File: src/rtl/mux_nx1_pipe_if.sv
// ---------------------------------------------------------------------------
// mux_nx1_pipe_if
// Bundle of the selector's data/handshake signals.
//
// Signals:
//   in_data   [N*WIDTH] : channel i occupies bits [i*WIDTH +: WIDTH]
//   in_valid  [N]       : per-channel data-valid
//   in_ready  [N]       : per-channel accept strobe (one-hot or zero)
//   sel       [SEL_W]   : channel select used in fixed mode
//   mode                : 0 = fixed select, 1 = round-robin scan
//   out_data  [WIDTH]   : registered selected word
//   out_ch    [SEL_W]   : registered source channel index
//   out_valid           : out_data/out_ch hold an unconsumed word
//   out_ready           : downstream accept
//   sel_err             : 1-cycle pulse, fixed mode with sel >= N
//   out_par             : even parity of out_data
//                         (present only with MUX_PIPE_PARITY_EN)
//
// Modports:
//   master : the host side (drives the inputs, consumes the outputs)
//   slave  : the selector itself
// ---------------------------------------------------------------------------
interface mux_nx1_pipe_if #(
  parameter int WIDTH = 8,
  parameter int N     = 4,
  parameter int SEL_W = 2
) ();

  logic [N*WIDTH-1:0] in_data;
  logic [N-1:0]       in_valid;
  logic [N-1:0]       in_ready;
  logic [SEL_W-1:0]   sel;
  logic               mode;
  logic [WIDTH-1:0]   out_data;
  logic [SEL_W-1:0]   out_ch;
  logic               out_valid;
  logic               out_ready;
  logic               sel_err;
`ifdef MUX_PIPE_PARITY_EN
  logic               out_par;

  modport master (
    output in_data, in_valid, sel, mode, out_ready,
    input  in_ready, out_data, out_ch, out_valid, sel_err, out_par
  );

  modport slave (
    input  in_data, in_valid, sel, mode, out_ready,
    output in_ready, out_data, out_ch, out_valid, sel_err, out_par
  );
`else
  modport master (
    output in_data, in_valid, sel, mode, out_ready,
    input  in_ready, out_data, out_ch, out_valid, sel_err
  );

  modport slave (
    input  in_data, in_valid, sel, mode, out_ready,
    output in_ready, out_data, out_ch, out_valid, sel_err
  );
`endif

endinterface

File: src/rtl/mux_nx1_pipe.sv
// ---------------------------------------------------------------------------
// mux_nx1_pipe
// N-to-1 data selector with a single registered output stage and a
// valid/ready handshake. Fixed mode takes the channel from sel; scan mode
// round-robins over the channels presenting valid data. Every captured word
// is tagged with the index of the channel it came from.
//
// Ports:
//   clk   : rising-edge clock
//   rst_n : asynchronous active-low reset
//   bus   : mux_nx1_pipe_if.slave (in_data/in_valid/in_ready, sel, mode,
//           out_data/out_ch/out_valid/out_ready, sel_err[, out_par])
//
// Optional feature: define MUX_PIPE_PARITY_EN to add out_par, the even
// parity of the captured word, registered alongside out_data.
// ---------------------------------------------------------------------------
module mux_nx1_pipe #(
  parameter int WIDTH = 8,
  parameter int N     = 4,
  parameter int SEL_W = 2
) (
  input  logic           clk,
  input  logic           rst_n,
  mux_nx1_pipe_if.slave  bus
);

  // Channel space padded to the full select range so that indexing with any
  // sel/grant value stays in bounds; the padding channels are never valid.
  localparam int              PAD_N   = 1 << SEL_W;
  localparam logic [SEL_W:0]  N_EXT   = (SEL_W + 1)'(N);
  localparam logic [SEL_W-1:0] LAST_CH = SEL_W'(N - 1);

  logic [WIDTH-1:0] ch_data [PAD_N];
  logic [PAD_N-1:0] valid_pad;

  assign valid_pad = PAD_N'(bus.in_valid);

  for (genvar gi = 0; gi < PAD_N; gi++) begin : g_ch
    if (gi < N) begin : g_real
      assign ch_data[gi] = bus.in_data[gi*WIDTH +: WIDTH];
    end else begin : g_pad
      assign ch_data[gi] = '0;
    end
  end

  // -------------------------------------------------------------------------
  // State
  // -------------------------------------------------------------------------
  logic [SEL_W-1:0] ptr_reg,       ptr_next;
  logic [WIDTH-1:0] out_data_reg,  out_data_next;
  logic [SEL_W-1:0] out_ch_reg,    out_ch_next;
  logic             out_valid_reg, out_valid_next;
  logic             sel_err_reg,   sel_err_next;
`ifdef MUX_PIPE_PARITY_EN
  logic             out_par_reg,   out_par_next;
`endif

  // -------------------------------------------------------------------------
  // Grant logic
  // -------------------------------------------------------------------------
  logic             load;
  logic             sel_ok;
  logic             scan_hit;
  logic [SEL_W-1:0] scan_idx;
  logic [SEL_W:0]   cand;
  logic             grant;
  logic [SEL_W-1:0] grant_idx;

  // The output register can take a new word when it is empty or its word is
  // being consumed in this same cycle.
  assign load   = !out_valid_reg || bus.out_ready;
  assign sel_ok = {1'b0, bus.sel} < N_EXT;

  // Round-robin search starting at ptr. Walking offsets from the far end
  // down to 0 lets the nearest valid channel overwrite any farther hit.
  // cand never exceeds 2N-2, so one conditional subtract wraps it.
  always_comb begin
    scan_hit = 1'b0;
    scan_idx = '0;
    cand     = '0;
    for (int i = N - 1; i >= 0; i--) begin
      cand = {1'b0, ptr_reg} + (SEL_W + 1)'(i);
      if (cand >= N_EXT) begin
        cand = cand - N_EXT;
      end
      if (valid_pad[cand[SEL_W-1:0]]) begin
        scan_hit = 1'b1;
        scan_idx = cand[SEL_W-1:0];
      end
    end
  end

  always_comb begin
    grant     = 1'b0;
    grant_idx = '0;
    if (bus.mode) begin
      grant     = load && scan_hit;
      grant_idx = scan_idx;
    end else begin
      grant     = load && sel_ok && valid_pad[bus.sel];
      grant_idx = bus.sel;
    end
  end

  // Accept strobe is held low throughout reset.
  for (genvar gi = 0; gi < N; gi++) begin : g_ready
    assign bus.in_ready[gi] = rst_n && grant && (grant_idx == SEL_W'(gi));
  end

  // -------------------------------------------------------------------------
  // Next-state
  // -------------------------------------------------------------------------
  always_comb begin
    ptr_next       = ptr_reg;
    out_data_next  = out_data_reg;
    out_ch_next    = out_ch_reg;
    out_valid_next = out_valid_reg;
    sel_err_next   = !bus.mode && !sel_ok;
`ifdef MUX_PIPE_PARITY_EN
    out_par_next   = out_par_reg;
`endif

    // The scan pointer only advances on scan-mode grants; fixed mode leaves
    // it untouched so scanning resumes where it left off.
    if (bus.mode && grant) begin
      ptr_next = (grant_idx == LAST_CH) ? '0 : grant_idx + SEL_W'(1);
    end

    if (grant) begin
      out_data_next  = ch_data[grant_idx];
      out_ch_next    = grant_idx;
      out_valid_next = 1'b1;
`ifdef MUX_PIPE_PARITY_EN
      out_par_next   = ^ch_data[grant_idx];
`endif
    end else if (bus.out_ready) begin
      // Drain: data and channel tag keep their last value.
      out_valid_next = 1'b0;
    end
  end

  // -------------------------------------------------------------------------
  // Registers
  // -------------------------------------------------------------------------
  always_ff @(posedge clk or negedge rst_n) begin
    if (!rst_n) begin
      ptr_reg       <= '0;
      out_data_reg  <= '0;
      out_ch_reg    <= '0;
      out_valid_reg <= 1'b0;
      sel_err_reg   <= 1'b0;
`ifdef MUX_PIPE_PARITY_EN
      out_par_reg   <= 1'b0;
`endif
    end else begin
      ptr_reg       <= ptr_next;
      out_data_reg  <= out_data_next;
      out_ch_reg    <= out_ch_next;
      out_valid_reg <= out_valid_next;
      sel_err_reg   <= sel_err_next;
`ifdef MUX_PIPE_PARITY_EN
      out_par_reg   <= out_par_next;
`endif
    end
  end

  assign bus.out_data  = out_data_reg;
  assign bus.out_ch    = out_ch_reg;
  assign bus.out_valid = out_valid_reg;
  assign bus.sel_err   = sel_err_reg;
`ifdef MUX_PIPE_PARITY_EN
  assign bus.out_par   = out_par_reg;
`endif

endmodule

File: src/flat_wrapper.sv
// flat-port wrapper written by rule: the top's interface ports become plain ports
module mux_nx1_pipe_flat 
#(
  parameter int WIDTH = 8,
  parameter int N     = 4,
  parameter int SEL_W = 2
)
  (clk, rst_n, bus_in_data, bus_in_valid, bus_sel, bus_mode, bus_out_ready, bus_in_ready, bus_out_data, bus_out_ch, bus_out_valid, bus_sel_err);
  mux_nx1_pipe_if #(.WIDTH(WIDTH), .N(N), .SEL_W(SEL_W)) bus_i ();
  input  logic clk;
  input  logic rst_n;
  input wire logic [$bits(bus_i.in_data)-1:0] bus_in_data;
  input wire logic [$bits(bus_i.in_valid)-1:0] bus_in_valid;
  input wire logic [$bits(bus_i.sel)-1:0] bus_sel;
  input wire logic [$bits(bus_i.mode)-1:0] bus_mode;
  input wire logic [$bits(bus_i.out_ready)-1:0] bus_out_ready;
  output wire logic [$bits(bus_i.in_ready)-1:0] bus_in_ready;
  output wire logic [$bits(bus_i.out_data)-1:0] bus_out_data;
  output wire logic [$bits(bus_i.out_ch)-1:0] bus_out_ch;
  output wire logic [$bits(bus_i.out_valid)-1:0] bus_out_valid;
  output wire logic [$bits(bus_i.sel_err)-1:0] bus_sel_err;
  assign bus_i.in_data = bus_in_data;
  assign bus_i.in_valid = bus_in_valid;
  assign bus_i.sel = bus_sel;
  assign bus_i.mode = bus_mode;
  assign bus_i.out_ready = bus_out_ready;
  assign bus_in_ready = bus_i.in_ready;
  assign bus_out_data = bus_i.out_data;
  assign bus_out_ch = bus_i.out_ch;
  assign bus_out_valid = bus_i.out_valid;
  assign bus_sel_err = bus_i.sel_err;
  mux_nx1_pipe #(.WIDTH(WIDTH), .N(N), .SEL_W(SEL_W)) u_core (.clk(clk), .rst_n(rst_n), .bus(bus_i));
endmodule
File: config.mk
export PLATFORM = ihp-sg13g2
export DESIGN_NAME = mux_nx1_pipe_flat
export DESIGN_NICKNAME = d
export VERILOG_FILES = /design/src/rtl/mux_nx1_pipe_if.sv /design/src/rtl/mux_nx1_pipe.sv /design/src/flat_wrapper.sv
export SDC_FILE = /design/constraint.sdc
export NUM_CORES = 1
export LEC_CHECK = 0
export ABC_AREA = 1
export BUFFER_PORTS_ARGS = -buffer_cell sg13g2_buf_4
export CORE_MARGIN = 20
export CORE_UTILIZATION = 49
export DETAILED_ROUTE_END_ITERATION = 8
export PLACE_DENSITY = 0.91
export SLEW_MARGIN = 20
export SYNTH_ARGS = -nofsm -noshare
export SYNTH_HDL_FRONTEND = slang
export SYNTH_SLANG_ARGS = --single-unit
File: constraint.sdc
create_clock -name clk -period 1.8 [get_ports clk]
set_input_delay 0.36 -clock clk [delete_from_list [all_inputs] [get_ports clk]]
set_output_delay 0.36 -clock clk [all_outputs]
set_load 0.005 [all_outputs]
==> impl_results.md, run 1 <==
- Status: finished, final reports clean
- Initial Utilization: 52.5%
- Most frequent cells in the layout: buf_4 (56), buf_1 (28), nand3_1 (23)
- Relative slew slack: 90.9%
- Area grow syn2layout: 48.8%
- CTS root buffer: buf_2
- Simple-gate share of the synthesized area: 46.5%
- Final setup vio count: 0
- GRT overflow: 0
- Fraction of layout cells with a size suffix above 1: 32.7%
- Clock H-tree levels: 1
- DRT Wirelength: 6.34 mm
- Peak supply drop: 2.90 mV
- Xor/xnor cell area share of the yosys netlist: 1.42%
- Tcrit/Tclk final: 97.9%
- Tmin final: 1.76 ns
- Place WS: 0.0607 ns
- Slew Limit Fails: 0
- Max-fanout violation count: 0
- Sequential share of the synthesized area: 31.2%
- Synth unique cells: 24
- Mapped Cells: 170
- Mapped cell area: 2040 µm²
- Leak: 82.9 nW
- Compound-Gate Fraction of Synth Area: 9.59%
- Ports: 58
- Power density over the cells: 516 nW/µm²
- Num CTS Buffers: 3
- Slew at the pin closest to its max-slew limit: 0.228 ns
- Worst path arrival time: 1.40 ns
- MaxCap Viol Count: 0
- Final HPWL DP: 4.92 mm
- Hold slack: 0.316 ns
- Reg area: 639 µm²
- Kind of critical path: in2out
- Largest family of logic cells by synthesized area: simple AND/OR/NAND/NOR gates
- Worst-path clk slew: 0.07 ns
- Number of global-route vias before repair: 1385
- Die area: 10900 µm²
- Tap cell count: 0
- # rows: 16
- Mux cell area share after synthesis: 0%
- Largest net degree at the start of global routing: 9
- Initial antenna violation count: 0
- Startpoint Class: input pin
- Yosys reg bits: 13
- CP endpoint kind: primary output
- CP Max Fanout: 5
- Commonest non-fill, non-tap cell in the layout: buf_4
- Worst-skew pair later-pin latency: 0.17 ns
- Antenna Cells: 0
- DR iter-0 viols: 149
- I/O Buffers: 56
- Layout filler cell count: 157
- Detailed Routing Iterations Pass 1: 4
- ANT nets after route: 0
- Clock buffer depth: 2
- Multi-input gate area: 1200 µm²
- DRC Markers: 0
- Die height: 105 µm
- Worst hold path type: reg2reg
- Core footprint: 3890 µm²
- WL per Instance: 25.2 µm
- Maximum clock rate: 567 MHz
- CTS tree: built
- Syn_nets: 212
- DR vias: 1478
- First-pass GRT wire length: 9.32 mm
- Width of the die: 105 µm
- Final Net Count: 294
- GRT Resource Usage Total: 7.76%
- Final hold violation count: 0
- Ys Warns: 1
- Total Power: 0.00157 W
- Min setup slack post-route: 0.0376 ns
- Post-Route Skew: 0.00171 ns
- Num Clock Sinks: 13
- Via density: 5.89
- Post-synth top flop: dfrbpq_1
- CP required: 1.44 ns
- Placer Congestion: 0.595
- Max reg flops: 8
- Mean Syn Cell Area: 12.0 µm²
- RSZ-0062 raised after global routing: yes
- Cts hold-fix bufs: 0
synthesized netlist by cell type, drive strengths merged (3+ instances only):
cell type | count | area share (%)
a22oi | 3 | 1.6
buf | 10 | 6.1
dfrbpq | 13 | 31
inv | 18 | 4.9
nand2 | 28 | 12
nand2b | 8 | 3.6
nand3 | 23 | 10
nand4 | 14 | 7.5
nor2 | 15 | 5.5
nor2b | 13 | 6.0
nor3 | 3 | 1.3
o21ai | 16 | 7.1
area by class of cell:
class / count / share of cell area (%)
Clock buffer: 3 / 0.895
Clock inverter: 1 / 0.179
Inverter: 18 / 3.34
Multi-Input combinational cell: 128 / 39.6
Sequential cell: 13 / 21.0
Tie cell: 1 / 0.239
Timing Repair Buffer: 87 / 34.8
final timing paths:
check                                         endpoint                 start  cells past startpoint  slack, ns
max in group asynchronous            u_core.ptr_reg[1]                 rst_n                      2       1.12
worst min-delay path              u_core.bus.out_ch[1]  u_core.bus.out_ch[1]                      2       0.32
worst max register to register  u_core.bus.out_data[6]     u_core.ptr_reg[0]                     16       0.16
worst min register to register    u_core.bus.out_ch[1]  u_core.bus.out_ch[1]                      2       0.32
worst max-delay path                   bus_in_ready[1]       bus_in_valid[2]                     10       0.04
min in group asynchronous       u_core.bus.out_data[5]                 rst_n                      1       0.39
power breakdown:
group	switching, W	internal (W)
clock	0.0000574	0.0000352
sequential	0.0000611	0.000565
combinational	0.000426	0.000423
total	0.000545	0.00102
repair_timing:
item / in CTS / in global routing
gates resized for setup: 2 / 7
endpoints found under the setup margin: 2 / 11
gates cloned: 0 / 0
pin swaps: 1 / 2
hold endpoints to repair: 0 / 0
setup buffers: 3 / 7
worst max-delay path, stage by stage:
cell and delay [ns]:
buf_4 0.06, inv_1 0.06, nand2_1 0.09, nand2_2 0.05, nand2_2 0.05, o21ai_1 0.13
o21ai_1 0.17, buf_1 0.11, nor4_2 0.18, buf_4 0.14
metrics by stage:
| step | instance area, µm² | setup TNS (ns) | utilization, % | cells |
|---|---|---|---|---|
| after floorplan | 2040 | 0 | - | 170 |
| after global placement | 2890 | 0 | 74.2 | 237 |
| after detailed placement | 2890 | 0 | 74.2 | 237 |
| after CTS | 2960 | 0 | 76.0 | 244 |
| after global routing | 3040 | -0.0934 | 78.2 | 251 |
| final | 3040 | 0 | 78.2 | 251 |
cells by family after synthesis:
kind of cell              count (synthesis)
and+or+nand+nor                         105
buffers and inverters                    28
AOI/OAI and AO/OA                        21
DFF                                      13
other                                     1
xor gates and xnor gates                  2
routing by layer:
metal	global-route usage [%]	up-vias	wire [µm]
Metal5	0	-	0
Metal4	0	0	307
Metal3	10.4	65	2590
Metal2	22.2	671	3440
Metal1	-	742	-
Power figures use the tool's default switching activity.
==> run 2: changes to the inputs <==
CELL_PAD_IN_SITES_DETAIL_PLACEMENT = 0   (was unset)
CELL_PAD_IN_SITES_GLOBAL_PLACEMENT = 1   (was unset)
CORE_ASPECT_RATIO = 0.75   (was unset)
CORE_UTILIZATION = 35   (was 49)
==> impl_results.md, run 2 (synthesis gave the netlist of run 1 again) <==
- Peak supply drop: 3.76 mV (+29%)
- DRT Wirelength: 5.64 mm (-11%)
- Logic pwr share: 52.4% (-1.8 points)
- Worst hold path type: reg2reg
- CP endpoint kind: primary output
- CP max stage cell: dfrbpq_2
- Slowest Stage Delay on Critical Path: 0.21 ns (+0.03 ns)
- Status: finished, final reports clean
- Max-fanout violation count: 0 (unchanged)
- Worst r2r src: u_core.ptr_reg[0]
- Antenna Cells: 0 (unchanged)
- Tmin final: 1.71 ns (-0.0496 ns)
- ANT nets after route: 0 (unchanged)
- Final setup vio count: 0 (unchanged)
- Wire length on Metal3: 2.86 mm (+10%)
- Tcrit/Tclk final: 95.2% (-2.8 points)
- # rows: 16 (unchanged)
- DRC Markers: 0 (unchanged)
- First-pass GRT wire length: 8.58 mm (-8.0%)
- Post-Route Skew: 0.000244 ns (-0.00147 ns)
- Num Clock Sinks: 13 (unchanged)
- Die area: 13600 µm² (+24%)
- Final Net Count: 291 (-1.0%)
- Pint: 0.00105 W (+2.6%)
- Worst-path clk slew: 0.04 ns (-0.03 ns)
- Worst-skew pair later-pin latency: 0.17 ns (about the same)
- DR iter-0 viols: 75 (-50%)
- Cts hold-fix bufs: 0 (unchanged)
- Worst path arrival time: 1.35 ns (-0.05 ns)
- Largest net degree at the start of global routing: 9 (unchanged)
- Clock H-tree levels: 1 (unchanged)
- Most frequent cells in the layout: buf_4 (60), buf_1 (25), nand3_1 (23)
- Critical path buffers and inverters: 3 (-1)
- Detailed Routing Iterations Pass 1: 4 (unchanged)
- Layout filler cell count: 318 (+100%)
- Number of global-route vias before repair: 1379 (-0.43%)
- WL Metal4: 64 µm (-79%)
- Maximum clock rate: 584 MHz (+2.9%)
- Commonest non-fill, non-tap cell in the layout: buf_4
- CTS root buffer: buf_4
- I/O Buffers: 56 (unchanged)
- Tap cell count: 0 (unchanged)
- Reg-to-reg critical path endpoint: u_core.bus.out_data[6]
- Hold depth: 2 (unchanged)
- Num CTS Buffers: 3 (unchanged)
- Kind of critical path: reg2out
- Placer Congestion: 0.523 (-12%)
- CP required: 1.44 ns (about the same)
- Max reg flops: 8 (unchanged)
- Place WS: 0.104 ns (+0.0435 ns)
- R2R cell count: 14 (-2)
- Final Util: 57.2% (-21 points)
- Fraction of layout cells with a size suffix above 1: 32.7% (about the same)
- DRT Metal2 WL: 2.72 mm (-21%)
- GRT Resource Usage Total: 5.65% (-2.1 points)
- Clk network pwr share: 7.7% (+1.8 points)
- WL per Instance: 22.8 µm (-9.9%)
- Clock buffer depth: 2 (unchanged)
- Sw frac: 32.7% (-2.1 points)
- CP Max Fanout: 8 (+3)
- Sw Pwr: 0.000509 W (-6.5%)
- Min setup slack post-route: 0.0873 ns (+0.0496 ns)
- Slew at the pin closest to its max-slew limit: 0.243 ns (+0.0150 ns)
- Ports: 58 (unchanged)
- R2R setup slack: 0.24 ns (+0.08 ns)
- Final HPWL DP: 4.88 mm (-0.71%)
- GRT overflow: 0 (unchanged)
- Initial antenna violation count: 0 (unchanged)
- Slew Limit Fails: 0 (unchanged)
- Startpoint Class: register
- Worst path most repeated cell: nand2_1
- Final hold violation count: 0 (unchanged)
- Sequential power share: 39.9% (about the same)
- Initial Utilization: 38.5% (-14 points)
- MaxCap Viol Count: 0 (unchanged)
- Relative slew slack: 90.3% (-0.60 points)
- Core footprint: 5310 µm² (+37%)
- CTS tree: built
- Power density over the cells: 513 nW/µm² (-0.47%)
- DR vias: 1305 (-12%)
- Width of the die: 128 µm (+23%)
- Leak: 162 nW (+95%)
- CP cell instances: buf_8, nand2_1, nand2_2, nand2_1, nand3_1, nand2_1, nand2_1, nand3_1, nand2_2, buf_4, nor4_2, buf_4
- Hold Path Origin: u_core.bus.out_ch[0]
- Via density: 5.26 (-11%)
- RSZ-0062 raised after global routing: yes
- Area grow syn2layout: 48.8% (about the same)
- Cell family with most CP delay: simple AND/OR/NAND/NOR gates
- Die height: 106 µm (+1.5%)
- WHS Endpoint: u_core.bus.out_ch[0]
==> run 2: area by class of cell <==
type | count | area (µm²) | area share (%)
clock buffers | 3 | 43.5 | 1.43
repair buffers | 84 | 1040 | 34.3
flip-flops and latches | 13 | 639 | 21.0
tie cells | 1 | 7.26 | 0.239
multi-input cells | 128 | 1200 | 39.6
clock inverters | 1 | 5.44 | 0.179
inverters | 18 | 99.8 | 3.28
==> run 2: through the flow <==
| step | TNS, ns | std cells | instance area (µm²) | total power (W) | hold WS (ns) |
|---|---|---|---|---|---|
| 2_1_floorplan | 0 | 170 | 2040 | 0.00110 | 0.276 |
| 3_3_place_gp | 0 | 237 | 2890 | 0.00139 | 0.289 |
| 3_5_place_dp | 0 | 237 | 2890 | 0.00140 | 0.293 |
| 4_1_cts | 0 | 241 | 2950 | 0.00152 | 0.308 |
| 5_1_grt | -0.0798 | 248 | 3040 | 0.00167 | 0.329 |
| 6_report | 0 | 248 | 3040 | 0.00156 | 0.305 |
==> run 2: power by group through the flow <==
stage | combinational (W) | clock, W | sequential (W)
6_report | 0.000818 | 0.000120 | 0.000622
5_1_grt | 0.000910 | 0.000132 | 0.000632
4_1_cts | 0.000776 | 0.000125 | 0.000624
3_5_place_dp | 0.000772 | 0 | 0.000625
3_3_place_gp | 0.000765 | 0 | 0.000623
2_1_floorplan | 0.000481 | 0 | 0.000617
==> run 2: layer usage <==
layer   vias to the layer above  part of all wire (%)  global-route usage [%]
Metal1                      737                     -                       -
Metal2                      554                    48                    12.8
Metal3                       14                    51                    10.1
Metal4                        0                   1.1                       0
Metal5                        -                     0                       0
==> run 2: worst max-delay path by stage <==
stage                                 start               to  slack [ns]  cells after the start
after floorplan             bus_in_valid[0]  bus_in_ready[1]        0.28                     12
after global placement      bus_in_valid[2]  bus_in_ready[3]        0.11                     10
after detailed placement    bus_in_valid[2]  bus_in_ready[2]        0.10                     13
after CTS                 u_core.ptr_reg[0]  bus_in_ready[2]        0.04                     12
after global routing      u_core.ptr_reg[0]  bus_in_ready[1]       -0.04                     13
final                     u_core.ptr_reg[0]  bus_in_ready[1]        0.09                     12
==> run 2: repair_timing <==
item	4_1_cts	5_1_grt
setup buffers	0	7
pin swaps	0	1
resized for setup	2	4
endpoints found under the setup margin	2	4
==> run 2: worst reg2reg max path, stage by stage, from the launching register on <==
cell	delay (ns)
dfrbpq_2	0.21
buf_8	0.09
nand2_2	0.04
inv_1	0.03
nor2_2	0.06
nand2_2	0.06
nor2_1	0.06
a22oi_1	0.09
o21ai_1	0.09
buf_1	0.18
buf_1	0.14
buf_1	0.17
nor2_1	0.07
nor2b_1	0.08
nor2b_1	0.06
